**src/rtl/serial_frame_tx.sv**
```systemverilog
// Bit-serial frame transmitter: start bit, DATA_W data bits LSB-first,
// optional even-parity bit, stop bit. Each bit is held for BIT_TICKS cycles.
module serial_frame_tx #(
  parameter int DATA_W    = 8,
  parameter int PARITY_EN = 1,
  parameter int BIT_TICKS = 1
) (
  input  logic              clk,
  input  logic              rst,
  input  logic [DATA_W-1:0] in_data,
  input  logic              in_valid,
  output logic              in_ready,
  output logic              out,
  output logic              busy,
  output logic              done
);

  localparam int BIT_W  = (DATA_W > 1) ? $clog2(DATA_W) : 1;
  localparam int TICK_W = (BIT_TICKS > 1) ? $clog2(BIT_TICKS) : 1;
  localparam logic [BIT_W-1:0]  BIT_LAST  = BIT_W'(DATA_W - 1);
  localparam logic [TICK_W-1:0] TICK_LAST = TICK_W'(BIT_TICKS - 1);

  typedef enum logic [2:0] {
    S_IDLE   = 3'd0,
    S_START  = 3'd1,
    S_DATA   = 3'd2,
    S_PARITY = 3'd3,
    S_STOP   = 3'd4
  } state_t;

  function automatic logic even_parity(input logic [DATA_W-1:0] d);
    return ^d;
  endfunction

  state_t              r_state, w_state_nxt;
  logic [DATA_W-1:0]   r_shreg, w_shreg_nxt;
  logic                r_par, w_par_nxt;
  logic [BIT_W-1:0]    r_bit_cnt, w_bit_cnt_nxt;
  logic [TICK_W-1:0]   r_tick_cnt, w_tick_cnt_nxt;
  logic                r_out, r_busy, r_done, r_in_ready;
  logic                w_out_nxt, w_done_nxt, w_tick_last;

  assign out      = r_out;
  assign busy     = r_busy;
  assign done     = r_done;
  assign in_ready = r_in_ready;

  // Next-state, datapath and next-output decode.
  always_comb begin
    w_state_nxt    = r_state;
    w_shreg_nxt    = r_shreg;
    w_par_nxt      = r_par;
    w_bit_cnt_nxt  = r_bit_cnt;
    w_tick_cnt_nxt = r_tick_cnt;
    w_done_nxt     = 1'b0;
    w_out_nxt      = 1'b1;
    w_tick_last    = (r_tick_cnt == TICK_LAST);

    if (r_state == S_IDLE) begin
      w_tick_cnt_nxt = '0;
    end else if (w_tick_last) begin
      w_tick_cnt_nxt = '0;
    end else begin
      w_tick_cnt_nxt = r_tick_cnt + 1'b1;
    end

    case (r_state)
      S_IDLE: begin
        if (in_valid) begin
          w_shreg_nxt   = in_data;
          w_par_nxt     = even_parity(in_data);
          w_bit_cnt_nxt = '0;
          w_state_nxt   = S_START;
        end else begin
          w_state_nxt   = S_IDLE;
        end
      end
      S_START: begin
        if (w_tick_last) begin
          w_state_nxt = S_DATA;
        end else begin
          w_state_nxt = S_START;
        end
      end
      S_DATA: begin
        if (w_tick_last) begin
          w_shreg_nxt = r_shreg >> 1;
          if (r_bit_cnt == BIT_LAST) begin
            w_bit_cnt_nxt = '0;
            w_state_nxt   = (PARITY_EN != 0) ? S_PARITY : S_STOP;
          end else begin
            w_bit_cnt_nxt = r_bit_cnt + 1'b1;
          end
        end else begin
          w_state_nxt = S_DATA;
        end
      end
      S_PARITY: begin
        if (w_tick_last) begin
          w_state_nxt = S_STOP;
        end else begin
          w_state_nxt = S_PARITY;
        end
      end
      S_STOP: begin
        if (w_tick_last) begin
          w_state_nxt = S_IDLE;
          w_done_nxt  = 1'b1;
        end else begin
          w_state_nxt = S_STOP;
        end
      end
      default: begin
        w_state_nxt = S_IDLE;
      end
    endcase

    // Line level is derived from the upcoming state so out stays registered.
    case (w_state_nxt)
      S_START:  w_out_nxt = 1'b0;
      S_DATA:   w_out_nxt = w_shreg_nxt[0];
      S_PARITY: w_out_nxt = w_par_nxt;
      default:  w_out_nxt = 1'b1;
    endcase
  end

  // State, datapath and registered outputs.
  always_ff @(posedge clk) begin
    if (rst) begin
      r_state    <= S_IDLE;
      r_shreg    <= '0;
      r_par      <= 1'b0;
      r_bit_cnt  <= '0;
      r_tick_cnt <= '0;
      r_out      <= 1'b1;
      r_busy     <= 1'b0;
      r_done     <= 1'b0;
      r_in_ready <= 1'b1;
    end else begin
      r_state    <= w_state_nxt;
      r_shreg    <= w_shreg_nxt;
      r_par      <= w_par_nxt;
      r_bit_cnt  <= w_bit_cnt_nxt;
      r_tick_cnt <= w_tick_cnt_nxt;
      r_out      <= w_out_nxt;
      r_busy     <= (w_state_nxt != S_IDLE);
      r_done     <= w_done_nxt;
      r_in_ready <= (w_state_nxt == S_IDLE);
    end
  end

endmodule

```
**config.mk**
```make
export PLATFORM = asap7
export DESIGN_NAME = serial_frame_tx
export DESIGN_NICKNAME = d
export VERILOG_FILES = /design/src/rtl/serial_frame_tx.sv
export SDC_FILE = /design/constraint.sdc
export NUM_CORES = 1
export LEC_CHECK = 0
export BUFFER_PORTS_ARGS = -buffer_cell BUFx4_ASAP7_75t_R
export CAP_MARGIN = 25
export CORE_UTILIZATION = 56
export CORNER = TC
export CTS_CLUSTER_SIZE = 40
export DETAILED_ROUTE_END_ITERATION = 10
export PLACE_DENSITY = 0.85
export SLEW_MARGIN = 20
export SYNTH_ARGS = -nofsm -noshare
export SYNTH_HDL_FRONTEND = slang
export SYNTH_SLANG_ARGS = --single-unit
```
**constraint.sdc**
```tcl
# times in ps, capacitances in fF
create_clock -name clk -period 300 [get_ports clk]
set_input_delay 15 -clock clk [delete_from_list [all_inputs] [get_ports clk]]
set_output_delay 15 -clock clk [all_outputs]
set_load 2 [all_outputs]
```
==> impl_metrics.ini, run 1 <==
[setup_path]
path_class = register to register
rrSetupSlack_ps = 42
critPathLaunchType = register
startpoint = r_state[2]
cp_max_fo = 7
timing.rr.start = r_state[2]
worstSetupEndpoint = r_bit_cnt[2]
critPathCaptureType = register
rr_worst_depth = 5
worstPathRequired_ps = 335
r2r-end = r_bit_cnt[2]
crit_arrival_ps = 293

[sta]
drv_slew = 0
rsz0062_at_grt = false
final.setup.tns_ps = 0
finalClockSkew_ps = 3.20
maxClockFrequency_mhz = 3880
hold_viol_final = 0
finalSetupViolCount = 0
hold_ws_ps = 12.5
max_slew_margin = 0.787
worst-slew-pin-transition_ps = 68.1
period_share = 0.860
period_needed_ps = 258

[synthesis]
synth_area_leader_cell = DFFHQNx1
yosysMostFrequentCell = DFFHQNx1
ys_warn_count = 1
ys_ff_latch = 20
synthCells = 111
dominantRegCellSynth = DFFHQNx1
synth_area_leaders = DFFHQNx1 40%, OA21x2 9.0%, NOR2x1 8.3%, XNOR2x2 7.6%, NAND2x1 5.4%
synth_common_cells = 20 x DFFHQNx1, 14 x NOR2x1, 13 x OA21x2, 11 x INVx1, 9 x NAND2x1
ys_types = 25
yosys.area.top_type_share = 0.397
syn-num-nets = 122
synthArstFlopShare = 0
avgSynthCellArea_um2 = 0.132
syn_area_um2 = 14.7
yosysSeqAreaShare = 0.397

[drt]
drt_iter0_drc = 28
drc_errors = 0
wl_m4_um = 18
wire_per_inst_um = 1.34
vias_per_cell = 5.83
drt-m2-wl_um = 88
ant_nets = 0
routed_wl_um = 217
num_vias = 944
m3_length_um = 103
dr.pass1.iters = 2

[pwr]
power.leakage_uw = 0.0138
ir_drop_mv = 3.67
cellPowerDensity_mw_per_mm2 = 9580

[worst_hold_path]
hold_depth = 3
hp-class = input pin to register

[global_route]
grt_use_total = 0.0592
grt_pass1_vias = 932
grt_overflow = 0
grt_start_max_net_pins = 15
grt_pass1_wl_um = 388

[die]
core-area_um2 = 24.7
die_width_um = 7.12
io_pins = 15
rows = 18
initial_core_util = 0.595
fp.dieH_um = 7.12
dieArea_um2 = 50.7

[layout]
num_antenna_cells = 0
nets = 139
drive_gt1_frac = 0.381
syn2layout_area_growth_pct = 16.8
fill_cells = 140

[outcome]
status = finished, final reports clean

[place]
gp_congestion = 0.478
place_hpwl_um = 167
port_buffers = 14

[clock_network]
insertion_delay_ps = 45
htree_levels = 1
tritoncts = built
clk_pin_slew_worst_paths_ps = 32
clkSinkCount = 20
cts_buffers = 3
clockBufferDepth = 2
cts-root-buf = BUFx2

[job]
drv_cap = 0
-- final cells by class --
cell class	count	area, um^2	area share
Inverter	11	0.481	0.0281
Tap cell	36	1.05	0.0612
Multi-Input combinational cell	73	7.76	0.452
Clock buffer	3	0.219	0.0128
Sequential cell	20	5.83	0.340
Timing Repair Buffer	18	1.76	0.103
Tie cell	1	0.0437	0.00255
-- how the worst min path moves through the flow --
stage                          start           end
after global placement           rst    r_shreg[2]
after CTS                 in_data[7]    r_shreg[7]
after global routing      in_data[7]    r_shreg[7]
final                     in_data[7]    r_shreg[7]
after floorplan                  rst  r_bit_cnt[0]
after detailed placement         rst    r_shreg[6]
-- timing repair --
| action | 4_1_cts | 5_1_grt |
|---|---|---|
| resized for setup | 0 | 0 |
| hold endpoints to repair | 9 | 0 |
| hold buffers | 1 | 0 |
| setup buffers | 0 | 0 |
-- cell usage in the layout (no fill, tap or decap), types with 2 or more instances in the layout --
master / count
DFFHQNx1: 20
NOR2x1: 14
BUFx4: 14
OA21x2: 13
INVx1: 11
NAND2x1: 9
XNOR2x2: 7
AO21x1: 5
OR3x1: 4
AND2x2: 4
BUFx2: 4
AND4x1: 3
OR4x1: 3
BUFx3: 3
AOI21x1: 2
AOI211x1: 2
-- power by group --
part / switching (uW) / leakage, uW / internal (uW) / total, uW
registers: 3.64 / 0.00447 / 85.3 / 89.0
clock network: 22.6 / 0.000205 / 10.5 / 33.1
logic: 18.7 / 0.00917 / 23.4 / 42.1
total: 45.0 / 0.0138 / 119 / 164
-- critical path: stages, from the launching register on --
cell and delay, ps:
DFFHQNx1 84, INVx1 34, OR3x1 39, OR3x1 35, XOR2x2 36, AND2x2 19
-- flip-flops by register name, summed over array words and instances, names as in the netlist --
name        cells
busy            1
out             1
r_state         3
r_shreg         8
r_bit_cnt       3
done            1
r_par           1
in_ready        1
r_tick_cnt      1
-- cells by family after synthesis --
kind of cell	Yosys count	share of synthesized area
other	1	0.00298
flip-flops	20	0.397
XOR/XNOR	8	0.0874
AO/OA/AOI/OAI	27	0.209
buffers and inverters	17	0.0715
AND/OR/NAND/NOR	38	0.232
-- per-stage QoR --
stage	power, uW	instance area (um^2)	instances	utilization	worst slack [ps]
2_1_floorplan	126	14.7	111	-	48.1
3_3_place_gp	134	16.9	158	0.683	51.1
3_5_place_dp	134	16.9	158	0.683	43.0
4_1_cts	165	17.1	162	0.695	43.6
5_1_grt	169	17.1	162	0.695	35.3
6_report	164	17.1	162	0.695	42.1
-- layer usage --
layer | share of wire | global-route usage
M2 | 0.41 | 0.127
M3 | 0.47 | 0.113
M4 | 0.083 | 0.0259
M5 | 0.032 | 0.0230
M6 | 0 | 0
M7 | 0 | 0
(Power assumes the default switching activity.)
==> run 2: changes to the inputs <==
- CELL_PAD_IN_SITES_DETAIL_PLACEMENT: not set -> 0
- CELL_PAD_IN_SITES_GLOBAL_PLACEMENT: not set -> 1
- CORE_UTILIZATION: 56 -> 45
- PLACE_DENSITY: 0.85 -> 0.86
==> run 2 against run 1 <==
  * Critical path depth grew 1
  * Sequential share of layout area down 0.57 points
  * Clock-buffer cell count unchanged
  * Die area up 17%
  * Wire length grew 0.46%
  * Combinational power up 2%
  * Final cell count increased by 3.7%
  * Global-route usage decreased by 1.0 points
  * Worst setup slack gained 14 ps
  * First-iteration DRC count shrank 21%
  * Non-clock buffer count grew 2
  * Via count fell by 0.42%
==> impl_metrics.ini, run 2 (synthesis results as in run 1) <==
[outcome]
status = finished, final reports clean

[setup_path]
rrSetupSlack_ps = 56
timing.rr.start = r_state[0]
critPathLaunchType = register
crit_arrival_ps = 282
critPathTopFamily = simple AND/OR/NAND/NOR gates
cp_slowest_stage_delay_ps = 74
rr_worst_depth = 6
worstPathCellList = AND4x1 > BUFx3 > NAND2x1 > OA211x2 > AOI211x1 > OR3x1
path_class = register to register
critPathCaptureType = register
cp_max_fo = 7
r2r-end = out
critPathBufInv = 1
worstPathRequired_ps = 338
slowest_stage = DFFHQNx1

[clock_network]
cts_hold_buf = 1
cts_buffers = 3
postCtsSetupRepairBufs = 0
insertion_delay_ps = 45
cts-root-buf = BUFx2
tritoncts = built
clkSinkCount = 20
clk_pin_slew_worst_paths_ps = 32
post_cts_resized = 0
htree_levels = 1
clockBufferDepth = 2

[drt]
routed_wl_um = 218
m3_length_um = 96
drt-m2-wl_um = 95
dr.pass1.iters = 2
wire_per_inst_um = 1.30
drt_iter0_drc = 22
num_vias = 940
ant_nets = 0
drc_errors = 0
vias_per_cell = 5.60
wl_m4_um = 16

[place]
port_buffers = 14
place_hpwl_um = 173
gp_congestion = 0.459
dp_cells = 164

[worst_hold_path]
holdPathEnd = r_shreg[7]
hold_depth = 3
hp-class = input pin to register
hp-start = in_data[7]

[die]
initial_core_util = 0.480
io_pins = 15
die_width_um = 7.71
rows = 20
dieArea_um2 = 59.5
core-area_um2 = 30.6
fp.dieH_um = 7.71

[global_route]
grt_overflow = 0
grt_pass1_vias = 908
grt_start_max_net_pins = 15
grt_use_total = 0.0490
grt_pass1_wl_um = 371

[pwr]
power.leakage_uw = 0.0142
cellPowerDensity_mw_per_mm2 = 9430
ir_drop_mv = 4.88

[sta]
worst-slew-pin-transition_ps = 53.7
period_needed_ps = 244
max_slew_margin = 0.832
final.setup.tns_ps = 0
finalClockSkew_ps = 3.46
period_share = 0.815
drv_slew = 0
finalSetupViolCount = 0
rsz0062_at_grt = false
hold_viol_final = 0
maxClockFrequency_mhz = 4090

[layout]
final_cell_mix = 20 x DFFHQNx1, 14 x NOR2x1, 14 x BUFx4, 13 x OA21x2, 11 x INVx1
layout_commonest_cell = DFFHQNx1
largestRegisters = r_shreg x8, r_bit_cnt x3, r_state x3
largest_reg_flops = 8
syn2layout_area_growth_pct = 18.8
layout.cells.non_filler = 168
nets = 141
regMostFlops = r_shreg
drive_gt1_frac = 0.391
num_antenna_cells = 0

[job]
drv_cap = 0
-- run 2: per-stage QoR --
stage	area, um^2	hold slack (ps)	worst slack, ps	power, uW	utilization
after floorplan	14.7	27.4	48.1	126	-
after global placement	17.1	54.0	58.2	135	0.560
after detailed placement	17.1	55.1	54.4	135	0.560
after CTS	17.4	12.2	55.2	165	0.570
after global routing	17.4	11.9	45.8	169	0.570
final	17.4	12.5	55.6	164	0.570
-- run 2: cell type report --
| cell class | instances | area [um^2] |
|---|---|---|
| clock buffers | 3 | 0.219 |
| fillers | 175 | 13.2 |
| inverters | 11 | 0.481 |
| multi-input cells | 73 | 7.76 |
| flip-flops and latches | 20 | 5.83 |
| well taps | 40 | 1.17 |
| tie cells | 1 | 0.0437 |
| repair buffers | 20 | 1.94 |
-- run 2: worst max path at each step --
stage                    start      endpoint  slack (ps)  depth (start not counted)
finish              r_state[0]           out          56                          6
global route        r_state[0]           out          46                          6
CTS                 r_state[0]           out          55                          6
detailed placement  r_state[0]           out          54                          6
global placement    r_state[0]           out          58                          6
floorplan           r_state[2]  r_bit_cnt[2]          48                          7
-- run 2: routing by layer --
metal  vias to the layer above  part of all wire  track usage
M3                          37              0.44       0.0879
M1                         399                 -            -
M4                          12             0.073       0.0154
M2                         492              0.44        0.117
M7                           -                 0            0
M5                           0             0.041       0.0215
M6                           0                 0            0
-- run 2: power by group --
group | leakage (uW) | switching [uW] | internal, uW
Sequential | 0.00447 | 3.14 | 85.3
Combinational | 0.00955 | 19.4 | 23.7
Clock | 0.000205 | 22.3 | 10.5
-- run 2: worst register-to-register path: stages, from the launching register on --
cell and delay (ps):
DFFHQNx1 74, AND4x1 47, BUFx3 32, NAND2x1 11
OA211x2 41, AOI211x1 16, OR3x1 18
==> run 3: changes to the inputs <==
- ABC_AREA: not set -> 1
- PLACE_DENSITY: 0.86 -> 0.85
- clock period: 300 -> 240 ps (I/O delays scaled with it)
==> run 3 against run 2 <==
  * Clock-buffer cell count up 1
  * Combinational power up 43%
  * Via count down 0.11%
  * Critical path depth up 1
  * Synthesized cell count up 0.90%
  * Clock skew up 0.16 ps
  * Clock power up 52%
==> impl_metrics.ini, run 3 <==
[clock_network]
cts_buffers = 3
htree_levels = 1
clkSinkCount = 20
cts-root-buf = BUFx2
clk_pin_slew_worst_paths_ps = 33
clockBufferDepth = 2
tritoncts = built
insertion_delay_ps = 46

[job]
drv_cap = 0

[layout]
num_antenna_cells = 0
utilization = 0.580
drive_gt1_frac = 0.464
nets = 150
largestRegisters = r_shreg x8, r_bit_cnt x3, r_state x3
syn2layout_area_growth_pct = 24.5
final_cell_mix = 19 x DFFHQNx1, 16 x INVx1, 14 x BUFx4, 8 x NOR2x1
layout_commonest_cell = DFFHQNx1
regMostFlops = r_shreg
largest_reg_flops = 8

[synthesis]
syn-num-nets = 123
synthArstFlopShare = 0
dominantRegCellSynth = DFFHQNx1
yosysSeqAreaShare = 0.382
yosysMostFrequentCell = DFFHQNx1
synth_area_leader_cell = DFFHQNx1
yosys.area.top_type_share = 0.382
synth_area_leaders = DFFHQNx1 38%, XOR2x2 6.3%, AO22x1 6.0%, INVx1 4.6%, NOR2x1 4.6%
ys_warn_count = 1
ys_types = 33
synth_common_cells = 20 x DFFHQNx1, 16 x INVx1, 8 x NOR2x1, 7 x AO22x1, 7 x NAND2x1
ys_ff_latch = 20
avgSynthCellArea_um2 = 0.136
syn_area_um2 = 15.3
synthCells = 112

[worst_hold_path]
hold_depth = 3
hp-class = input pin to register

[sta]
drv_slew = 0
final.setup.tns_ps = 0
max_slew_margin = 0.872
worst-slew-pin-transition_ps = 41.0
period_share = 0.932
period_needed_ps = 224
maxClockFrequency_mhz = 4470
rsz0062_at_grt = false
finalSetupViolCount = 0
finalClockSkew_ps = 3.62
hold_viol_final = 0

[drt]
vias_per_cell = 5.22
dr.pass1.iters = 2
drt-m2-wl_um = 92
drc_errors = 0
wl_m4_um = 19
routed_wl_um = 209
num_vias = 939
m3_length_um = 88
drt_iter0_drc = 2
wire_per_inst_um = 1.16
ant_nets = 0

[setup_path]
worstPathCellList = NAND2x2 > NOR3x2 > NOR2x2 > INVx4 > BUFx3 > NOR2x1 > OA21x2
crit_arrival_ps = 259
critPathLaunchType = register
critPathCaptureType = register
rr_worst_depth = 7
worstPathRequired_ps = 276
cp_max_fo = 4
cp_slowest_stage_delay_ps = 80
slowest_stage = DFFHQNx2
path_class = register to register

[die]
dieArea_um2 = 61.2
rows = 21
initial_core_util = 0.466
fp.dieH_um = 7.82
io_pins = 15
die_width_um = 7.82
core-area_um2 = 32.8

[place]
gp_congestion = 0.458
port_buffers = 14
place_hpwl_um = 170

[pwr]
ir_drop_mv = 7.34
power_frac_seq = 0.500
combPwrFrac = 0.277
p_int_uw = 160
cellPowerDensity_mw_per_mm2 = 11700
swShare = 0.281
power.leakage_uw = 0.0159
pwr-share-clk = 0.224
p_sw_uw = 62.5

[global_route]
grt_pass1_wl_um = 370
grt_use_total = 0.0486
grt_start_max_net_pins = 13
grt_overflow = 0
grt_pass1_vias = 914

[outcome]
status = finished, final reports clean
run 3: cell count changes after synthesis, moves of 4 or more:
cell / previous run / this run
XNOR2x2: 7 / 2
AO22x1: 1 / 7
OA21x2: 13 / 6
AO21x1: 5 / 1
XOR2x2: 1 / 6
NOR2x1: 14 / 8
INVx1: 11 / 16
run 3: worst max-delay path, delay by kind of cell (launching register included):
family / cells / cell delay (ps)
DFF: 1 / 80
buffers and inverters: 2 / 38
AOI/OAI and AO/OA: 1 / 21
and+or+nand+nor: 4 / 73
run 3: power groups by stage:
stage	Combinational [uW]	Sequential, uW	Clock (uW)
floorplan	45.2	116	0
global placement	60.4	116	0
detailed placement	60.7	116	0
CTS	61.3	112	52.0
global route	64.8	112	54.4
finish	61.6	111	49.8
run 3: stage by stage:
stage               setup WS [ps]  hold slack, ps  instance area [um^2]  std cells  total power [uW]
finish                       16.4            8.57                  19.0        180               223
global route                 6.16            4.92                  19.0        180               231
CTS                          3.04            6.29                  18.9        179               225
detailed placement           6.06            35.8                  18.4        173               176
global placement             9.05            35.6                  18.4        173               176
floorplan                    6.94            9.16                  15.3        112               161
run 3: worst paths after layout:
| kind | to | slack, ps | startpoint |
|---|---|---|---|
| setup / recovery | r_shreg[3] | 16 | r_tick_cnt |
| hold / removal | r_shreg[7] | 9 | in_data[7] |
| setup reg to reg | r_shreg[3] | 16 | r_tick_cnt |
| hold reg to reg | r_bit_cnt[2] | 68 | r_bit_cnt[2] |
run 3: routing by layer:
layer,up-vias,share of wire,GRT usage
M7,-,0,0
M6,0,0,0
M5,0,0.043,0.0173
M4,9,0.091,0.0236
M3,51,0.42,0.0857
M2,471,0.44,0.114
M1,408,-,-
run 3: layout make-up:
| cell class | instances | area [um^2] |
|---|---|---|
| clock buffers | 4 | 0.335 |
| repair buffers | 24 | 2.33 |
| inverters | 21 | 1.06 |
| multi-input cells | 68 | 8.16 |
| well taps | 42 | 1.22 |
| tie cells | 1 | 0.0437 |
| flip-flops and latches | 20 | 5.85 |
| fillers | 177 | 13.7 |
run 3: kinds of logic (layout without fill, tap and decap cells):
kind of cell | count (synthesis) | count (layout) | synth area share
other | 1 | 1 | 0.00287
buffers and inverters | 23 | 49 | 0.0802
DFF | 20 | 20 | 0.382
xor gates and xnor gates | 8 | 8 | 0.0840
AOI/OAI and AO/OA | 24 | 24 | 0.182
and+or+nand+nor | 36 | 36 | 0.268
run 3: what timing repair did:
item                       in CTS  in global routing
setup buffers                   0                  1
resized for setup               0                  1
hold buffers                    2                  0
setup endpoints to repair       0                  5
hold endpoints to repair        1                  0
